$ cat config.mk
export PLATFORM = ihp-sg13g2
export DESIGN_NAME = lbm_stream_engine_flat
export DESIGN_NICKNAME = d
export VERILOG_FILES = /design/src/rtl/lbm_stream_if.sv /design/src/rtl/lbm_stream_engine.sv /design/src/flat_wrapper.sv
export SDC_FILE = /design/constraint.sdc
export NUM_CORES = 1
export LEC_CHECK = 0
export BUFFER_PORTS_ARGS = -buffer_cell sg13g2_buf_2
export CELL_PAD_IN_SITES_DETAIL_PLACEMENT = 1
export CELL_PAD_IN_SITES_GLOBAL_PLACEMENT = 1
export CORE_MARGIN = 20
export CORE_UTILIZATION = 33
export DETAILED_ROUTE_END_ITERATION = 10
export GPL_TIMING_DRIVEN = 0
export PLACE_DENSITY_LB_ADDON = 0.1
export RECOVER_POWER = 100
export SLEW_MARGIN = 10
export SYNTH_ARGS = -nofsm -noshare
export SYNTH_HDL_FRONTEND = slang
export SYNTH_SLANG_ARGS = --single-unit
$ cat constraint.sdc
create_clock -name clk -period 2.9 [get_ports clk]
set_clock_uncertainty 0.2 [all_clocks]
set_input_delay 0 -clock clk [delete_from_list [all_inputs] [get_ports clk]]
set_output_delay 0 -clock clk [all_outputs]
set_load 0.05 [all_outputs]
$ cat src/rtl/lbm_stream_if.sv
// lbm_stream_if
//   Bundles the control and RAM-side signals of the LBM streaming engine.
//   master : the engine (drives busy/done/cur_bank and the RAM read/write buses)
//   slave  : the solver top / RAM side (drives en, start and rd_data)
//   Per-direction buses are flat vectors; direction d occupies [d*AW +: AW]
//   or [d*DW +: DW], with d = 0..8 ordered C0, N, NE, E, SE, S, SW, W, NW.
interface lbm_stream_if #(
  parameter int AW = 9,
  parameter int DW = 16
);
  logic            en;
  logic            start;
  logic            busy;
  logic            done;
  logic            cur_bank;
  logic [9*AW-1:0] rd_addr;
  logic [9*DW-1:0] rd_data;
  logic [9*AW-1:0] wr_addr;
  logic [9*DW-1:0] wr_data;
  logic [8:0]      wr_en;

  modport master (
    input  en, start, rd_data,
    output busy, done, cur_bank, rd_addr, wr_addr, wr_data, wr_en
  );

  modport slave (
    output en, start, rd_data,
    input  busy, done, cur_bank, rd_addr, wr_addr, wr_data, wr_en
  );
endinterface

$ cat src/rtl/lbm_stream_engine.sv
// lbm_stream_engine
//   Streaming step of the LBM solver. Sweeps the grid one destination cell
//   per cycle, pull-reads all nine directions from their upstream neighbours
//   in the source bank (cur_bank) and writes them to the same cell in the
//   destination bank (~cur_bank). Banks swap after each completed sweep.
// Ports:
//   clk, rst   : clock, synchronous active-high reset
//   bus        : lbm_stream_if master (en/start in, busy/done/cur_bank out,
//                per-direction read/write RAM buses)
//   dbg_state  : current FSM state (IDLE=0, SWEEP=1, DRAIN=2, DONE=3)
// Control semantics: start is a request sampled only in IDLE; a sweep
//   then runs to completion. en is a per-cycle issue qualifier during SWEEP:
//   a read is issued in a cycle only when en=1 in that cycle; the write for
//   that read follows one cycle later regardless of en.
module lbm_stream_engine #(
  parameter int GRID_W     = 16,
  parameter int GRID_H     = 16,
  parameter int DATA_WIDTH = 16,
  parameter int ADDR_WIDTH = 9
) (
  input  logic         clk,
  input  logic         rst,
  lbm_stream_if.master bus,
  output logic [1:0]   dbg_state
);
  localparam int NCELL = GRID_W * GRID_H;
  localparam int XW    = (GRID_W > 1) ? $clog2(GRID_W) : 1;
  localparam int YW    = (GRID_H > 1) ? $clog2(GRID_H) : 1;
  localparam int IW    = (NCELL > 1) ? $clog2(NCELL) : 1;
  localparam int AW    = ADDR_WIDTH;

  // Direction offsets, y increasing northward: C0 N NE E SE S SW W NW
  localparam int CX [9] = '{0, 0, 1, 1, 1, 0, -1, -1, -1};
  localparam int CY [9] = '{0, 1, 1, 0, -1, -1, -1, 0, 1};

  typedef enum logic [1:0] {
    S_IDLE  = 2'd0,
    S_SWEEP = 2'd1,
    S_DRAIN = 2'd2,
    S_DONE  = 2'd3
  } state_t;

  state_t          state_q, state_d;
  logic [XW-1:0]   x_q, x_d;
  logic [YW-1:0]   y_q, y_d;
  logic            cur_bank_q, cur_bank_d;
  logic            pend_valid_q, pend_valid_d;
  logic [IW-1:0]   pend_idx_q, pend_idx_d;
  logic [9*AW-1:0] rd_addr_q, rd_addr_d;
  logic            issue;

  // Control FSM and sweep counters
  always_comb begin
    state_d      = state_q;
    x_d          = x_q;
    y_d          = y_q;
    cur_bank_d   = cur_bank_q;
    pend_valid_d = 1'b0;
    pend_idx_d   = pend_idx_q;
    issue        = 1'b0;
    case (state_q)
      S_IDLE: begin
        if (bus.start) begin
          state_d = S_SWEEP;
          x_d     = '0;
          y_d     = '0;
        end
      end
      S_SWEEP: begin
        if (bus.en) begin
          issue        = 1'b1;
          pend_valid_d = 1'b1;
          pend_idx_d   = IW'(int'(y_q) * GRID_W + int'(x_q));
          if (x_q == XW'(GRID_W - 1)) begin
            x_d = '0;
            if (y_q == YW'(GRID_H - 1)) begin
              y_d     = '0;
              state_d = S_DRAIN;
            end else begin
              y_d = y_q + 1'b1;
            end
          end else begin
            x_d = x_q + 1'b1;
          end
        end
      end
      S_DRAIN: state_d = S_DONE;
      S_DONE: begin
        cur_bank_d = ~cur_bank_q;
        state_d    = S_IDLE;
      end
      default: state_d = S_IDLE;
    endcase
  end

  // Upstream (pull) read addresses with periodic wrap. When nothing is
  // issued the previous address is held so the RAM inputs stay quiet.
  always_comb begin
    int            sx;
    int            sy;
    logic [AW-1:0] a;
    sx        = 0;
    sy        = 0;
    a         = '0;
    rd_addr_d = rd_addr_q;
    if (issue) begin
      for (int d = 0; d < 9; d++) begin
        sx = int'(x_q) - CX[d];
        sy = int'(y_q) - CY[d];
        if (sx < 0) sx = sx + GRID_W;
        else if (sx >= GRID_W) sx = sx - GRID_W;
        if (sy < 0) sy = sy + GRID_H;
        else if (sy >= GRID_H) sy = sy - GRID_H;
        a          = '0;
        a[IW-1:0]  = IW'(sy * GRID_W + sx);
        a[AW-1]    = cur_bank_q;
        rd_addr_d[d*AW +: AW] = a;
      end
    end
  end

  // Write stage: the data returned for last cycle's reads goes straight to
  // the destination bank. Outputs are zeroed when no write is pending.
  always_comb begin
    logic [AW-1:0] wa;
    wa         = '0;
    wa[IW-1:0] = pend_idx_q;
    wa[AW-1]   = ~cur_bank_q;
    bus.wr_en   = {9{pend_valid_q}};
    bus.wr_addr = pend_valid_q ? {9{wa}} : '0;
    bus.wr_data = pend_valid_q ? bus.rd_data : '0;
  end

  always_ff @(posedge clk) begin
    if (rst) begin
      state_q      <= S_IDLE;
      x_q          <= '0;
      y_q          <= '0;
      cur_bank_q   <= 1'b0;
      pend_valid_q <= 1'b0;
      pend_idx_q   <= '0;
      rd_addr_q    <= '0;
    end else begin
      state_q      <= state_d;
      x_q          <= x_d;
      y_q          <= y_d;
      cur_bank_q   <= cur_bank_d;
      pend_valid_q <= pend_valid_d;
      pend_idx_q   <= pend_idx_d;
      rd_addr_q    <= rd_addr_d;
    end
  end

  assign bus.rd_addr  = rd_addr_d;
  assign bus.busy     = (state_q == S_SWEEP) || (state_q == S_DRAIN);
  assign bus.done     = (state_q == S_DONE);
  assign bus.cur_bank = cur_bank_q;
  assign dbg_state    = state_q;
endmodule

$ cat src/flat_wrapper.sv
// flat-port wrapper written by rule: the top's interface ports become plain ports
module lbm_stream_engine_flat 
#(
  parameter int GRID_W     = 16,
  parameter int GRID_H     = 16,
  parameter int DATA_WIDTH = 16,
  parameter int ADDR_WIDTH = 9
)
  (clk, rst, dbg_state, bus_en, bus_start, bus_rd_data, bus_busy, bus_done, bus_cur_bank, bus_rd_addr, bus_wr_addr, bus_wr_data, bus_wr_en);
  lbm_stream_if #(.AW((9)), .DW((16))) bus_i ();
  input  logic clk;
  input  logic rst;
  output logic [1:0] dbg_state;
  input wire logic [$bits(bus_i.en)-1:0] bus_en;
  input wire logic [$bits(bus_i.start)-1:0] bus_start;
  input wire logic [$bits(bus_i.rd_data)-1:0] bus_rd_data;
  output wire logic [$bits(bus_i.busy)-1:0] bus_busy;
  output wire logic [$bits(bus_i.done)-1:0] bus_done;
  output wire logic [$bits(bus_i.cur_bank)-1:0] bus_cur_bank;
  output wire logic [$bits(bus_i.rd_addr)-1:0] bus_rd_addr;
  output wire logic [$bits(bus_i.wr_addr)-1:0] bus_wr_addr;
  output wire logic [$bits(bus_i.wr_data)-1:0] bus_wr_data;
  output wire logic [$bits(bus_i.wr_en)-1:0] bus_wr_en;
  assign bus_i.en = bus_en;
  assign bus_i.start = bus_start;
  assign bus_i.rd_data = bus_rd_data;
  assign bus_busy = bus_i.busy;
  assign bus_done = bus_i.done;
  assign bus_cur_bank = bus_i.cur_bank;
  assign bus_rd_addr = bus_i.rd_addr;
  assign bus_wr_addr = bus_i.wr_addr;
  assign bus_wr_data = bus_i.wr_data;
  assign bus_wr_en = bus_i.wr_en;
  lbm_stream_engine #(.GRID_W(GRID_W), .GRID_H(GRID_H), .DATA_WIDTH(DATA_WIDTH), .ADDR_WIDTH(ADDR_WIDTH)) u_core (.clk(clk), .rst(rst), .bus(bus_i), .dbg_state(dbg_state));
endmodule
$ cat ihp-sg13g2_excerpts/config.mk
# Excerpt of ihp-sg13g2/config.mk
# The design's config.mk overrides what is set with ?=.
export DONT_USE_CELLS += \
sg13g2_lgcp_1 \
sg13g2_sighold \
sg13g2_slgcp_1 \
sg13g2_dfrbp_2
export CORE_MARGIN ?= 17.5
export PLACE_DENSITY ?= 0.65
export MIN_ROUTING_LAYER    ?= Metal2
export MAX_ROUTING_LAYER    ?= Metal5
$ cat ihp-sg13g2_excerpts/tech.lef
# Excerpt of ihp-sg13g2/lef/sg13g2_tech.lef
LAYER Metal1
  TYPE ROUTING ;
  DIRECTION HORIZONTAL ;
  PITCH 0.42 ;
  WIDTH 0.16 ;
END Metal1
LAYER Metal2
  TYPE ROUTING ;
  DIRECTION VERTICAL ;
  PITCH 0.48 ;
  WIDTH 0.20 ;
END Metal2
LAYER Metal3
  TYPE ROUTING ;
  DIRECTION HORIZONTAL ;
  PITCH 0.42 ;
  WIDTH 0.20 ;
END Metal3
LAYER Metal4
  TYPE ROUTING ;
  DIRECTION VERTICAL ;
  PITCH 0.48 ;
  WIDTH 0.20 ;
END Metal4
LAYER Metal5
  TYPE ROUTING ;
  DIRECTION HORIZONTAL ;
  PITCH 0.42 ;
  WIDTH 0.20 ;
END Metal5
# Excerpt of ihp-sg13g2/lef/sg13g2_stdcell.lef
SITE CoreSite
  CLASS CORE ;
  SIZE 0.48 BY 3.78 ;
END CoreSite
$ cat ihp-sg13g2_excerpts/setRC.tcl
# Excerpt of ihp-sg13g2/setRC.tcl
# kohm/um and pF/um, for estimates until the routed wires are extracted.
set_layer_rc -layer Metal2 -resistance 2.53519E-03 -capacitance 1.69121E-04
set_layer_rc -layer Metal3 -resistance 1.54329E-03 -capacitance 1.82832E-04
set_layer_rc -layer Metal4 -resistance 6.31424E-04 -capacitance 1.66454E-04
set_layer_rc -layer Metal5 -resistance 6.84051E-04 -capacitance 8.57431E-05
set_wire_rc -signal -resistance 2.07259E-03 -capacitance 1.73072E-04
set_wire_rc -clock -resistance 2.48603E-03 -capacitance 1.44812E-04
$ cat ihp-sg13g2_excerpts/cells.lib
/* Excerpt of the cell library that the flow read, with its values unchanged. It holds, for a
   selection of cell families, the type with the most instances after synthesis (run 1). Some cells
   of the worst setup path after synthesis (run 1) are included. Delay tables are given for some
   arcs of that path. Other cells, attributes and tables are omitted. */
/* ihp-sg13g2/lib/sg13g2_stdcell_typ_1p20V_25C.lib */
library (sg13g2_stdcell_typ_1p20V_25C) {
  delay_model : table_lookup;
  capacitive_load_unit (1,pf);
  leakage_power_unit : "1pW";
  time_unit : "1ns";
  voltage_unit : "1V";
  nom_temperature : 25;
  nom_voltage : 1.2;
  operating_conditions (sg13g2_stdcell_typ_1p20V_25C) {
    process : 1;
    temperature : 25;
    voltage : 1.2;
  }
  lu_table_template (TIMING_DELAY_7x7ds1) {
    variable_1 : input_net_transition;
    variable_2 : total_output_net_capacitance;
  }
  cell (sg13g2_a21oi_1) {
    area : 9.072;
    pin (Y) {
      direction : "output";
      function : "!((A1*A2)+B1)";
      timing () {
        related_pin : "A2";
        timing_sense : negative_unate;
        timing_type : combinational;
        cell_rise (TIMING_DELAY_7x7ds1) {
          index_1 ("0.0186, 0.0966, 0.174, 0.3294, 0.6408, 1.263, 2.5074");
          index_2 ("0.001, 0.0234, 0.039, 0.0648, 0.108, 0.18, 0.3");
          values ( \
            "0.0549455, 0.186451, 0.276798, 0.42621, 0.675843, 1.09195, 1.7847", \
            "0.0831245, 0.219637, 0.310125, 0.459486, 0.709508, 1.12567, 1.81979", \
            "0.100136, 0.247476, 0.338835, 0.488364, 0.738427, 1.15533, 1.84734", \
            "0.12236, 0.296557, 0.393826, 0.546295, 0.796906, 1.21322, 1.90683", \
            "0.149599, 0.375366, 0.487611, 0.654506, 0.914106, 1.33362, 2.02739", \
            "0.180584, 0.486707, 0.627909, 0.826543, 1.11728, 1.56075, 2.26428", \
            "0.221985, 0.635455, 0.826465, 1.08257, 1.43728, 1.94731, 2.70578" \
          );
        }
      }
    }
    pin (A1) {
      direction : "input";
      capacitance : 0.00301392;
    }
    pin (A2) {
      direction : "input";
      capacitance : 0.00304949;
    }
    pin (B1) {
      direction : "input";
      capacitance : 0.00287829;
    }
  }
  cell (sg13g2_and2_1) {
    area : 9.072;
    cell_leakage_power : 137.61;
    pin (X) {
      direction : "output";
      function : "(A*B)";
      timing () {
        related_pin : "B";
        timing_sense : positive_unate;
        timing_type : combinational;
        cell_rise (TIMING_DELAY_7x7ds1) {
          index_1 ("0.0186, 0.0966, 0.174, 0.3294, 0.6408, 1.263, 2.5074");
          index_2 ("0.001, 0.0234, 0.039, 0.0648, 0.108, 0.18, 0.3");
          values ( \
            "0.0708644, 0.139707, 0.183297, 0.254913, 0.374553, 0.573992, 0.906072", \
            "0.101782, 0.171414, 0.21506, 0.286705, 0.406499, 0.60576, 0.938076", \
            "0.12286, 0.19369, 0.237393, 0.309169, 0.428788, 0.628273, 0.960245", \
            "0.153264, 0.226618, 0.270243, 0.341977, 0.461873, 0.661303, 0.993491", \
            "0.194895, 0.275986, 0.319144, 0.390797, 0.510158, 0.709518, 1.04161", \
            "0.249501, 0.343695, 0.388548, 0.460117, 0.57928, 0.778562, 1.11102", \
            "0.321032, 0.436225, 0.485923, 0.559083, 0.679413, 0.879465, 1.2122" \
          );
        }
      }
    }
    pin (A) {
      direction : "input";
      capacitance : 0.00254256;
    }
    pin (B) {
      direction : "input";
      capacitance : 0.00253612;
    }
  }
  cell (sg13g2_buf_1) {
    area : 7.2576;
    cell_leakage_power : 110.317;
    pin (X) {
      direction : "output";
      function : "A";
    }
    pin (A) {
      direction : "input";
      capacitance : 0.00226339;
    }
  }
  cell (sg13g2_buf_8) {
    area : 23.5872;
    pin (X) {
      direction : "output";
      function : "A";
      timing () {
        related_pin : "A";
        timing_sense : positive_unate;
        timing_type : combinational;
        cell_fall (TIMING_DELAY_7x7ds1) {
          index_1 ("0.0186, 0.0966, 0.174, 0.3294, 0.6408, 1.263, 2.5074");
          index_2 ("0.001, 0.1872, 0.312, 0.5184, 0.864, 1.44, 2.4");
          values ( \
            "0.0630408, 0.128584, 0.164302, 0.222447, 0.319423, 0.480942, 0.749679", \
            "0.100198, 0.166951, 0.202729, 0.260967, 0.357986, 0.519298, 0.787991", \
            "0.124937, 0.193854, 0.229647, 0.287936, 0.384826, 0.546217, 0.814808", \
            "0.160674, 0.234479, 0.270332, 0.328381, 0.425315, 0.58644, 0.855168", \
            "0.209615, 0.292884, 0.329405, 0.386781, 0.483137, 0.643491, 0.912004", \
            "0.270826, 0.368124, 0.405768, 0.465241, 0.5607, 0.720198, 0.98756", \
            "0.347584, 0.465706, 0.509064, 0.569767, 0.666411, 0.82741, 1.09411" \
          );
        }
      }
    }
    pin (A) {
      direction : "input";
      capacitance : 0.00856578;
    }
  }
  cell (sg13g2_dfrbpq_1) {
    area : 48.9888;
    cell_leakage_power : 510.516;
    pin (Q) {
      direction : "output";
      function : "IQ";
    }
    pin (CLK) {
      direction : "input";
      capacitance : 0.00276968;
    }
    pin (D) {
      direction : "input";
      capacitance : 0.00141962;
    }
    pin (RESET_B) {
      direction : "input";
      capacitance : 0.00508666;
    }
    ff (IQ,IQN) {
      clear : "RESET_B'";
      clocked_on : "CLK";
      next_state : "D";
    }
  }
}
### After elaboration in Yosys (flattened, before gate mapping)

Cells that the tools add are included.

| word-level totals | value |
|---|---|
| register bits | 101 |
| output and inout port bits | 320 |
| logic and storage cells | 100 |

| cells by class | value |
|---|---|
| bitwise logic cells | 1 |
| muxes and demuxes | 36 |
| $add $sub $neg | 28 |
| magnitude comparators | 12 |
| eq/ne operators | 9 |
| reductions and logical operators | 7 |

Operator list:

| cell | count |
|---|---|
| 2-to-1 mux 81 bit | 2 |
| 2-to-1 mux 144 bit | 1 |
| adder 8 bit | 9 |
| 2-to-1 mux 8 bit | 9 |
| 2-to-1 mux 4 bit | 15 |
| adder 4 x 1 -> 4 bit, second input constant | 5 |
| case mux 4 bit (2 select lines) | 2 |
| greater-or-equal comparator 5 x 6 -> 1 bit, second input constant | 2 |
| greater-or-equal comparator 6 bit, second input constant | 2 |
| less-than comparator 6 x 1 -> 1 bit, second input constant | 2 |
| subtractor 4 x 1 -> 4 bit, second input constant | 3 |
| subtractor 5 x 1 -> 6 bit, second input constant | 2 |
| greater-or-equal comparator 4 x 5 -> 1 bit, second input constant | 2 |
| less-than comparator 5 x 1 -> 1 bit, second input constant | 2 |
| subtractor 4 x 1 -> 5 bit, second input constant | 2 |
| adder 8 x 4 -> 8 bit | 1 |
| == test 4 bit, second input constant | 2 |
| less-than comparator 4 x 1 -> 1 bit, second input constant | 2 |
| 2-to-1 mux 2 bit | 4 |
| case mux 2 bit (4 select lines) | 1 |
| AND reduction 4 bit | 2 |
| adder 5 x 6 -> 7 bit, second input constant | 1 |
| adder 6 x 6 -> 7 bit, second input constant | 1 |
| subtractor 5 x 6 -> 7 bit, second input constant | 1 |
| 14 further kinds | 18 |

### Depth between registers and ports, before layout

Gate-level depths: netlist (run 1).

| depth | value |
|---|---|
| depth after elaboration | 7 |
| gate-level depth with buffers | 7 |

### Worst setup path before layout (run 1)

No wires, ideal clock.

| timing | value |
|---|---|
| kind | register to register |
| start point | register u_core.state_q[0], in the netlist u_core.dbg_state[0] |
| end point | register u_core.rd_addr_q[42] |
| arrival time | 1.375 ns |
| setup slack | 1.206 ns |
| library setup time | 0.120 ns |
| data required time | 2.580 ns |
| buffers on the path | 4 |
| cell stages (with the launch flop) | 8 |
| path through | dfrbpq_1 > buf_8 > nand3b_1 > buf_8 > buf_16 > buf_8 > a21oi_1 > and2_1 |

| between the ends | value |
|---|---|
| longest elaborated chain between the ends | 3 |

Ends and longest elaborated chain:

| item | RTL line | RTL |
|---|---|---|
| from (decl) | lbm_stream_engine.sv:43 | `state_t state_q, state_d;` |
| from (signal assigned) | lbm_stream_engine.sv:144 | `state_q <= state_d;` |
| == test 2 x 1 -> 1 bit | lbm_stream_engine.sv:61 | `case (state_q)` |
| 2-to-1 mux 1 bit | lbm_stream_engine.sv:61 |  |
| 2-to-1 mux 81 bit | lbm_stream_engine.sv:106 | `if (issue) begin` |
| named net bus_rd_addr[42] | flat_wrapper.sv:20 | `output wire logic [$bits(bus_i.rd_addr)-1:0] bus_rd_addr;` |
| to (signal assigned) | lbm_stream_engine.sv:150 | `rd_addr_q <= rd_addr_d;` |
| to (decl) | lbm_stream_engine.sv:49 | `logic [9*AW-1:0] rd_addr_q, rd_addr_d;` |

The timed path passes the listed nets, and every way through them passes these cells.
A chain may end at the register's enable or synchronous reset.

### Final worst setup path (run 1)

| timing | value |
|---|---|
| start point | register u_core.state_q[1], in the netlist u_core.dbg_state[1] |
| end point | output bus_rd_addr[42] |

| between the ends | value |
|---|---|
| longest elaborated chain between the ends | 3 |

Ends and longest elaborated chain:

| item | RTL line |
|---|---|
| == test 2 x 1 -> 1 bit | lbm_stream_engine.sv:61 |
| 2-to-1 mux 1 bit | lbm_stream_engine.sv:61 |
| 2-to-1 mux 81 bit | lbm_stream_engine.sv:106 |
| to (decl) | flat_wrapper.sv:20 |

Every way passes these cells.

### Cells and area after synthesis (run 1), for the excerpt's cell types

Instances and area:

| cell | count | area (µm²) |
|---|---|---|
| and2_1 | 219 | 1986.8 |
| buf_1 | 107 | 776.6 |
| dfrbpq_1 | 101 | 4947.9 |
| a21oi_1 | 17 | 154.2 |
| buf_8 | 12 | 283.0 |
| types not in the excerpt (25) | 239 | 2373.2 |
| all cells | 695 | 10521.7 |

### Cell delays on the worst setup path before layout (run 1)

No wires, ideal clock.

| start of the path | value |
|---|---|
| kind | register to register |
| clock arrival at the launching flip-flop | 0.0000 ns |

Arcs:

| cell | pins | edge in and out | input transition (ns) | load capacitance (pF) | cell delay (ns) |
|---|---|---|---|---|---|
| dfrbpq_1 | CLK -> Q | rise -> rise | 0.0000 | 0.0587 | 0.3107 |
| buf_8 | A -> X | rise -> rise | 0.2446 | 0.0210 | 0.1428 |
| nand3b_1 | C -> Y | rise -> fall | 0.0346 | 0.0084 | 0.1108 |
| buf_8 | A -> X | fall -> fall | 0.0964 | 0.0559 | 0.1198 |
| buf_16 | A -> X | fall -> fall | 0.0384 | 0.0596 | 0.0830 |
| buf_8 | A -> X | fall -> fall | 0.0277 | 0.0288 | 0.0772 |
| a21oi_1 | A2 -> Y | fall -> rise | 0.0266 | 0.0526 | 0.3589 |
| and2_1 | B -> X | rise -> rise | 0.4539 | 0.0014 | 0.1713 |

| end of the path | value |
|---|---|
| arrival time | 1.3746 ns |
| data required time | 2.5802 ns |
| setup slack | 1.2057 ns |

==> metrics.yaml, run 1 <==
status:
  outcome: "finished with violations"
  failed_checks: "max-fanout violations"
die:
  start_util_pct: 34.0
  pin_count: 468
  taps: 0
  die_w_um: 219
  die_h_um: 219
  row_count: 46
  dieArea_sq_um: 47800
  core-area_sq_um: 31000
flow_run:
  maxCapViolations: 0
pwr:
  combPwrFrac_pct: 14.1
  leakage_nw: 874
  pwr-share-seq_pct: 52.0
  power.switching_uw: 808
  p_sw_share_pct: 21.6
  internal_power_mw: 2.93
  max-vdd-ir-drop_mv: 2.98
  clockPowerShare_pct: 33.8
  p_per_area_nw_per_um2: 235
sta:
  finalHoldViolations: 0
  finalSetupViolCount: 0
  period_share_pct: 84.0
  slew_headroom_pct: 83.0
  fin_crit_ps: 2440
  timing.setup.tns_ps: 0
  fmax_ghz: 0.410
  slew_violations: 0
  fin_ws_ps: 463
  grt_setup_unrepaired: "no"
  worstMarginPinSlew_ps: 426
  fanout_violations: 1
cts:
  clock_sinks: 101
  clock_latency_ps: 310
  ctsHtreeMaxLevel: 4
  clockBufferDepth: 2
  clk_pin_slew_ps: 30
  cts_tree: "done"
  cts_buffers: 17
  cts_setup_buffers: 0
  cts_root_buf: "buf_8"
layout:
  diodes: 0
  seq_area_sq_um: 4950
  multi_input_comb_area_sq_um: 4190
  fin_nets: 1489
  layout-drive-gt1-share_pct: 13.5
  n_fill_cell: 2455
  syn2layout_area_growth_pct: 51.5
grt:
  grt_pass1_vias: 6689
  grt_busiest_layer: "Metal2"
  gr-total-overflow: 0
  grt_antenna_before_repair: 0
  gr-usage-metal2_pct: 28.3
  use_metal3_pct: 20.3
  grt_max_degree: 17
  grt_first_pass_wirelength_um: 61100
  grt_use_total_pct: 12.0
  grt_use_metal4_pct: 0.0552
routing:
  wire_per_inst_um: 32.9
  vias: 6489
  viasPerCell: 4.81
  drt_pre_antenna_iters: 4
  drtIter0Drc: 295
  wirelength_um: 44400
  drc: 0
  ant_nets: 0
synthesis:
  yosysUniqueCellTypes: 30
  syn_avg_cell_area_sq_um: 15.1
  yosysWarnings: 1
  synth-seq-cells: 101
  yosysTopAreaCellShare_pct: 47.0
  syn_inst: 695
  ys_seq_area_share_pct: 47.0
  synth_ff_type: "dfrbpq_1"
  yosys.area.top_type: "dfrbpq_1"
  yosys-top-cells-area: "dfrbpq_1, and2_1, buf_1, a21o_1, nor2_1"
  netlist_area_sq_um: 10500
placed_design:
  pre_cts_ws_ps: 657
  place_congestion: 0.765
  hpwl_um: 39500
  io_buffers: 466
critical_path:
  endpoint_kind: "output pin"
  cp_max_fo: 8
  crit_type: "reg2out"
  startpoint_type: "flip-flop"
  cp.arrival_ps: 2240
  required_ps: 2700
hold_path:
  hp-class: "reg2reg"
==> placed cells by master, fill, tap and decap left out <==
cell type and instances:
a21o_1 55, a21o_2 6, a21oi_1 20, a21oi_2 2
a221oi_1 2, and2_1 219, buf_1 497, buf_16 16
buf_2 151, buf_4 2, buf_8 4, dfrbpq_1 101
dlygate4sd2_1 1, dlygate4sd3_1 5, inv_1 28, mux2_1 1
nand2_1 8, nand2b_1 3, nand3_1 2, nand3b_1 1
nand4_1 2, nor2_1 72, nor2b_1 2, nor3_1 28
nor4_1 4, o21ai_1 5, or2_1 6, or2_2 1
or3_1 1, tiehi 101, xnor2_1 4
==> cells in the mapped netlist, types with 2 or more instances <==
master,n
a221oi_1,2
nand2_1,8
nor2_2,8
nor3_1,28
xnor2_1,4
o21ai_1,5
nor4_1,4
a21o_1,55
buf_2,7
a21oi_2,5
a21oi_1,17
nor2b_1,2
nor2_1,64
nand3_1,2
dfrbpq_1,101
nand2b_1,3
nand4_1,2
a21o_2,6
inv_1,17
or2_1,6
and2_1,219
buf_1,107
buf_4,5
buf_8,12
==> worst paths after layout <==
path         cells past startpoint                 from              endpoint  slack [ps]
max                             11  u_core.dbg_state[1]       bus_rd_addr[42]         460
min                              1        u_core.x_q[3]         u_core.x_q[3]          90
max reg2reg                     11  u_core.dbg_state[1]  u_core.rd_addr_q[42]         750
min reg2reg                      1        u_core.x_q[3]         u_core.x_q[3]          90
==> power by group through the flow <==
stage                     Combinational [mW]  Clock, mW  Sequential (mW)
after floorplan                        0.347          0             1.96
after global placement                 0.551          0             1.96
after detailed placement               0.571          0             1.96
after CTS                              0.577       1.30             1.95
after global routing                   0.570       1.35             1.95
final                                  0.529       1.27             1.95
==> what timing repair did <==
item	in CTS	in global routing
gates resized for setup	0	0
hold buffers	5	0
hold endpoints to repair	19	0
==> cell families after synthesis <==
kind of cell              count (synthesis)  share of synthesized area [%]
and+or+nand+nor                         349                           29.2
buffers and inverters                   149                           12.7
DFF                                     101                           47.0
AOI/OAI and AO/OA                        90                           10.3
xor gates and xnor gates                  4                          0.552
muxes                                     1                          0.172
other                                     1                         0.0690
==> routing by layer <==
layer	wire, um	vias to the layer above
Metal1	-	3400
Metal2	22200	3009
Metal3	21400	80
Metal4	750	0
Metal5	0	-
==> registers in the layout, summed over array words and instances, names as in the netlist <==
name                 flops
u_core.bus.cur_bank      1
u_core.dbg_state         2
u_core.pend_idx_q        8
u_core.pend_valid_q      1
u_core.rd_addr_q        81
u_core.x_q               4
u_core.y_q               4
==> per-stage QoR <==
| stage | instance area [sq um] | power [mW] | util (%) | std cells | hold WS (ps) |
|---|---|---|---|---|---|
| floorplan | 11200 | 2.31 | - | 795 | -73.6 |
| global placement | 15500 | 2.51 | 50.0 | 1261 | 13.0 |
| detailed placement | 15900 | 2.53 | 51.3 | 1317 | -25.6 |
| CTS | 16800 | 3.82 | 54.2 | 1350 | 56.1 |
| global route | 15900 | 3.87 | 51.5 | 1350 | 101 |
| finish | 15900 | 3.74 | 51.5 | 1350 | 87.6 |
==> area by class of cell <==
| cell class | count | area share [%] |
|---|---|---|
| sequential | 101 | 31.0 |
| inverter | 17 | 0.580 |
| tie | 101 | 4.60 |
| clock inverter | 11 | 0.376 |
| clock buffer | 17 | 4.70 |
| timing repair buffer | 527 | 25.9 |
| buffer | 132 | 6.51 |
| multi-input combinational | 444 | 26.3 |
==> critical path, cell delays in order, from the launching register on <==
cell      delay, ps
dfrbpq_1        200
buf_8            80
buf_1           140
nand3b_1        120
buf_8            80
buf_1           170
buf_1           150
buf_1           200
buf_1           150
buf_1           220
a21oi_1         180
buf_1           220
(Power assumes the default switching activity.)
==> inputs of run 2 (changes only) <==
- CORE_UTILIZATION: 33 -> 31
- clock period: 2.9 -> 2.33 ns (I/O delays scaled with it)
==> metrics.yaml, run 2 (synthesized netlist as in run 1, its figures left out) <==
critical_path:
  timing.rr.end: "u_core.y_q[1]"
  r2r_cells: 8  # -3
  rrSetupSlack_ps: 350  # -400 ps
  crit_type: "reg2out"
  cp.arrival_ps: 1990  # -250 ps
  critPathLaunch: "u_core.dbg_state[1]"
  required_ps: 2130  # -570 ps
  startpoint_type: "flip-flop"
  rr_startpoint: "u_core.x_q[1]"
  endpoint_kind: "output pin"
  cp_max_fo: 8  # unchanged
cts:
  clk_pin_slew_ps: 30  # about the same
  cts_tree: "done"
  clockBufferDepth: 2  # unchanged
  cts_setup_buffers: 0  # unchanged
  cts_buffers: 17  # unchanged
  clock_sinks: 101  # unchanged
  clock_latency_ps: 300  # about the same
  cts_root_buf: "buf_8"
  ctsHtreeMaxLevel: 4  # unchanged
grt:
  grt_use_total_pct: 11.5  # -0.44 points
  grt_antenna_before_repair: 0  # unchanged
  gr-total-overflow: 0  # unchanged
  grt_max_degree: 17  # unchanged
  grt_first_pass_wirelength_um: 62300  # +2.0%
  grt_pass1_vias: 6777  # +1.3%
sta:
  finalHoldViolations: 0  # unchanged
  worstMarginPinSlew_ps: 508  # +81.3 ps
  fanout_violations: 1  # unchanged
  fmax_ghz: 0.457
  period_share_pct: 93.8
  whs_ps: 60.2  # -27.4 ps
  timing.setup.tns_ps: 0  # unchanged
  fin_crit_ps: 2190
  slew_headroom_pct: 79.8  # -3.2 points
  finalSetupViolCount: 0  # unchanged
  grt_setup_unrepaired: "no"
  slew_violations: 0  # unchanged
hold_path:
  holdPathEnd: "bus_wr_data[93]"
  holdPathStages: 3  # +2
  min_from: "bus_rd_data[93]"
  hp-class: "in2out"
routing:
  ant_nets: 0  # unchanged
  wl_metal4_um: 960  # +28%
  metal3WireLength_um: 21100  # -1.4%
  wire_per_inst_um: 33.2  # +0.95%
  wirelength_um: 44800  # +0.95%
  drc: 0  # unchanged
  dr.max_layer_used: "Metal4"
  drtIter0Drc: 382  # +29%
  route.layer.metal2.wl_um: 22800  # +2.3%
  viasPerCell: 4.91  # +2.2%
  drt_pre_antenna_iters: 4  # unchanged
  vias: 6631  # +2.2%
layout:
  largest_reg_flops: 81  # unchanged
  syn2layout_area_growth_pct: 54.4
  layout_commonest_cell: "buf_1"
  reg_top3: "u_core.rd_addr_q: 81 flops, u_core.pend_idx_q: 8 flops"
  fin_nets: 1489  # unchanged
  layout_common_cells: "buf_1, buf_2, and2_1, dfrbpq_1, tiehi"
  diodes: 0  # unchanged
  layout-drive-gt1-share_pct: 21.3  # +7.9 points
  largest_register: "u_core.rd_addr_q"
pwr:
  max-vdd-ir-drop_mv: 6.10  # +100%
  p_per_area_nw_per_um2: 288  # +23%
  leakage_nw: 1020  # +16%
die:
  core-area_sq_um: 33400  # +7.7%
  die_w_um: 224  # +2.6%
  start_util_pct: 31.5  # -2.4 points
  row_count: 48  # +4.3%
  die_h_um: 224  # +2.6%
  pin_count: 468  # unchanged
  taps: 0  # unchanged
  dieArea_sq_um: 50300  # +5.3%
flow_run:
  maxCapViolations: 0  # unchanged
status:
  failed_checks: "max-fanout violations"
  outcome: "finished with violations"
placed_design:
  hpwl_um: 39700  # +0.47%
  io_buffers: 466  # unchanged
  place_congestion: 0.786  # +2.7%
==> run 2: changes by cell type in the layout (fill, tap and decap cells not counted) <==
cell / delta
a21oi_1: -3
buf_8: +3
buf_2: +91
buf_1: -95
nor2_1: -8
a21oi_2: +3
buf_16: +1
nor2_2: +8
==> run 2: worst max-delay path by stage <==
stage                      endpoint  slack (ps)  cells after the start
2_1_floorplan  u_core.rd_addr_q[42]         640                      7
3_3_place_gp        bus_wr_addr[44]         830                      5
3_5_place_dp   u_core.rd_addr_q[28]          70                     11
6_report            bus_rd_addr[42]         140                     11
4_1_cts             bus_rd_addr[42]          40                     11
5_1_grt             bus_rd_addr[25]           3                     11
==> run 2: metrics by stage <==
stage / worst slack [ps] / util, % / power [mW] / cells / area [sq um]
finish: 143 / 48.7 / 4.68 / 1350 / 16200
floorplan: 636 / - / 2.88 / 795 / 11200
detailed placement: 68.3 / 47.6 / 3.15 / 1317 / 15900
global placement: 834 / 46.4 / 3.13 / 1261 / 15500
global route: 3.47 / 48.7 / 4.82 / 1350 / 16200
CTS: 42.0 / 50.3 / 4.74 / 1350 / 16800
==> run 2: per-layer routing <==
metal	vias up	GRT usage (%)
Metal5	-	0
Metal4	0	0.139
Metal3	122	19.3
Metal2	3113	27.5
Metal1	3396	-
==> run 2: power breakdown <==
part | internal [mW] | total (mW) | switching, mW
clock network | 1.04 | 1.57 | 0.526
logic | 0.218 | 0.687 | 0.468
registers | 2.41 | 2.42 | 0.00904
total | 3.67 | 4.68 | 1.00
==> run 2: critical path, stage by stage (launching register included) <==
cell	delay, ps
dfrbpq_1	190
buf_8	80
buf_1	130
nand3b_1	170
buf_8	110
buf_2	150
buf_16	110
buf_2	140
buf_8	110
buf_2	130
a21oi_1	170
buf_2	200
==> run 2: layout make-up <==
type	instances	area, sq um
Fill cell	2597	17100
Sequential cell	101	4950
Timing Repair Buffer	527	4300
Multi-Input combinational cell	444	4230
Buffer	132	1120
Clock buffer	17	749
Tie cell	101	733
Inverter	17	92.5
Clock inverter	11	59.9
==> run 2: repair_timing <==
item / in CTS / in global routing
gates resized for setup: 2 / 6
endpoints found under the setup margin: 36 / 18
hold buffers: 5 / 0
endpoints found under the hold margin: 15 / 0
==> inputs of run 3 (changes only) <==
- CAP_MARGIN: unset -> 15
- CORE_MARGIN: 20 -> unset
- PLACE_DENSITY: unset -> 0.85
- PLACE_DENSITY_LB_ADDON: 0.1 -> unset
==> metrics.yaml, run 3 (synthesized netlist as in run 1, its figures left out) <==
status:
  outcome: "finished with violations"
  failed_checks: "max-fanout violations"
pwr:
  p_sw_share_pct: 21.3  # -0.11 points
  leakage_nw: 1010  # -0.33%
  internal_power_mw: 3.67  # about the same
  max-vdd-ir-drop_mv: 15.3  # +150%
  combPwrFrac_pct: 14.7  # about the same
  p_per_area_nw_per_um2: 287  # -0.31%
  power.switching_uw: 996  # -0.76%
  pwr-share-seq_pct: 51.9  # about the same
  power_mw: 4.67  # -0.23%
  clockPowerShare_pct: 33.4  # about the same
cts:
  clock_latency_ps: 300  # about the same
  clk_pin_slew_ps: 30  # about the same
  cts_buffers: 17  # unchanged
  clock_sinks: 101  # unchanged
  clockBufferDepth: 2  # unchanged
  cts_tree: "done"
  cts_root_buf: "buf_8"
  ctsHtreeMaxLevel: 4  # unchanged
grt:
  gr-total-overflow: 0  # unchanged
  grt_first_pass_wirelength_um: 60400  # -3.1%
  grt_antenna_before_repair: 0  # unchanged
  grt_max_degree: 17  # unchanged
  grt_pass1_vias: 6789  # +0.18%
  grt_use_total_pct: 11.7  # +0.13 points
critical_path:
  required_ps: 2130  # about the same
  cp.arrival_ps: 1950  # -40 ps
  cp_cell_sequence: "buf_8 > buf_2 > nand3b_1 > buf_8 > buf_2 > buf_16 > buf_2 > buf_8 > buf_2 > a21oi_1 > buf_1"
  max_stage_delay_ps: 260  # +60 ps
  endpoint_kind: "output pin"
  cp_slowest_cell: "buf_1"
  crit_type: "reg2out"
  cp_max_fo: 8  # unchanged
  critPathTopFamily: "buffers and inverters"
  startpoint_type: "flip-flop"
  path_buf_inv: 9  # unchanged
  cp_common_cell: "buf_2"
layout:
  layout-drive-gt1-share_pct: 21.6  # +0.22 points
  syn2layout_area_growth_pct: 54.5  # about the same
  largest_register: "u_core.rd_addr_q"
  largest_reg_flops: 81  # unchanged
  fin_area_sq_um: 16300  # about the same
  layout_common_cells: "buf_1, buf_2, and2_1, dfrbpq_1, tiehi"
  reg_top3: "u_core.rd_addr_q: 81 flops, u_core.pend_idx_q: 8 flops"
  n_fill_cell: 2610  # +0.50%
  diodes: 0  # unchanged
  final_util_pct: 48.7  # about the same
  layout_commonest_cell: "buf_1"
  fin_nets: 1489  # unchanged
routing:
  drc: 0  # unchanged
  wire_per_inst_um: 32.4  # -2.3%
  drt_pre_antenna_iters: 4  # unchanged
  wirelength_um: 43800  # -2.3%
  viasPerCell: 4.94  # +0.50%
  ant_nets: 0  # unchanged
  drtIter0Drc: 327  # -14%
  vias: 6664  # +0.50%
flow_run:
  maxCapViolations: 0  # unchanged
die:
  core-area_sq_um: 33400  # unchanged
  die_w_um: 219  # -2.2%
  row_count: 48  # unchanged
  pin_count: 468  # unchanged
  start_util_pct: 31.5  # unchanged
  die_h_um: 219  # -2.2%
  dieArea_sq_um: 48100  # -4.4%
  taps: 0  # unchanged
placed_design:
  place_congestion: 0.650  # -17%
  dpl_cell_area_sq_um: 15900  # unchanged
  io_buffers: 466  # unchanged
  hpwl_um: 38700  # -2.4%
  pre_cts_ws_ps: 97.9  # +29.6 ps
sta:
  period_share_pct: 92.1  # -1.8 points
  fin_crit_ps: 2150  # -40.9 ps
  finalSetupViolCount: 0  # unchanged
  fin_ws_ps: 184  # +40.9 ps
  slew_headroom_pct: 81.5  # +1.7 points
  fanout_violations: 1  # unchanged
  grt_setup_unrepaired: "no"
  slew_violations: 0  # unchanged
  timing.setup.tns_ps: 0  # unchanged
  worstMarginPinSlew_ps: 465  # -43.1 ps
  finalHoldViolations: 0  # unchanged
  fmax_ghz: 0.466  # +1.9%
hold_path:
  hp-class: "in2out"
[run 3: cell count changes in the layout (fill, tap and decap cells not counted)]
cell	change
buf_1	-7
buf_2	+6
nor2_1	+4
nor2_2	-4
buf_8	+1
[run 3: worst paths after layout]
check                           start                to  slack [ps]  cells past startpoint
hold reg to reg         u_core.x_q[3]     u_core.x_q[3]          90                      1
hold / removal       bus_rd_data[113]  bus_wr_data[113]          60                      3
setup / recovery  u_core.dbg_state[1]   bus_rd_addr[74]         180                     11
setup reg to reg        u_core.x_q[1]     u_core.y_q[1]         380                      8
[run 3: metrics by stage]
| stage | hold WS (ps) | cells |
|---|---|---|
| final | 60.3 | 1350 |
| after global routing | 70.7 | 1350 |
| after CTS | 55.6 | 1350 |
| after detailed placement | -16.7 | 1317 |
| after global placement | 16.9 | 1261 |
| after floorplan | -73.6 | 795 |
[run 3: worst min-delay path, stage by stage]
cell	delay, ps
buf_2	60
and2_1	70
buf_2	140
[run 3: timing repair]
| action | CTS | global route |
|---|---|---|
| hold buffers | 5 | 0 |
| setup buffers | 0 | 0 |
| hold endpoints to repair | 16 | 0 |
| endpoints found under the setup margin | 42 | 42 |
| gates resized for setup | 3 | 6 |
[run 3: metal layers]
layer	wire length, um	track usage, %	part of all wire, %	vias to the layer above
Metal3	19800	18.6	45	153
Metal4	1220	0.146	2.8	0
Metal1	-	-	-	3395
Metal2	22800	28.9	52	3116
Metal5	0	0	0	-
[run 3: power groups by stage]
stage / Combinational [mW] / Clock (mW) / Sequential [mW]
2_1_floorplan: 0.432 / 0 / 2.44
3_3_place_gp: 0.680 / 0 / 2.44
3_5_place_dp: 0.709 / 0 / 2.44
4_1_cts: 0.718 / 1.59 / 2.42
5_1_grt: 0.733 / 1.65 / 2.42
6_report: 0.686 / 1.56 / 2.42
[run 3: cell type report]
class / instances / area (sq um) / area share, %
inverter: 17 / 92.5 / 0.569
clock buffer: 17 / 749 / 4.61
clock inverter: 11 / 59.9 / 0.368
sequential: 101 / 4950 / 30.4
multi-input combinational: 444 / 4220 / 26.0
tie: 101 / 733 / 4.51
timing repair buffer: 527 / 4310 / 26.5
buffer: 132 / 1140 / 7.00
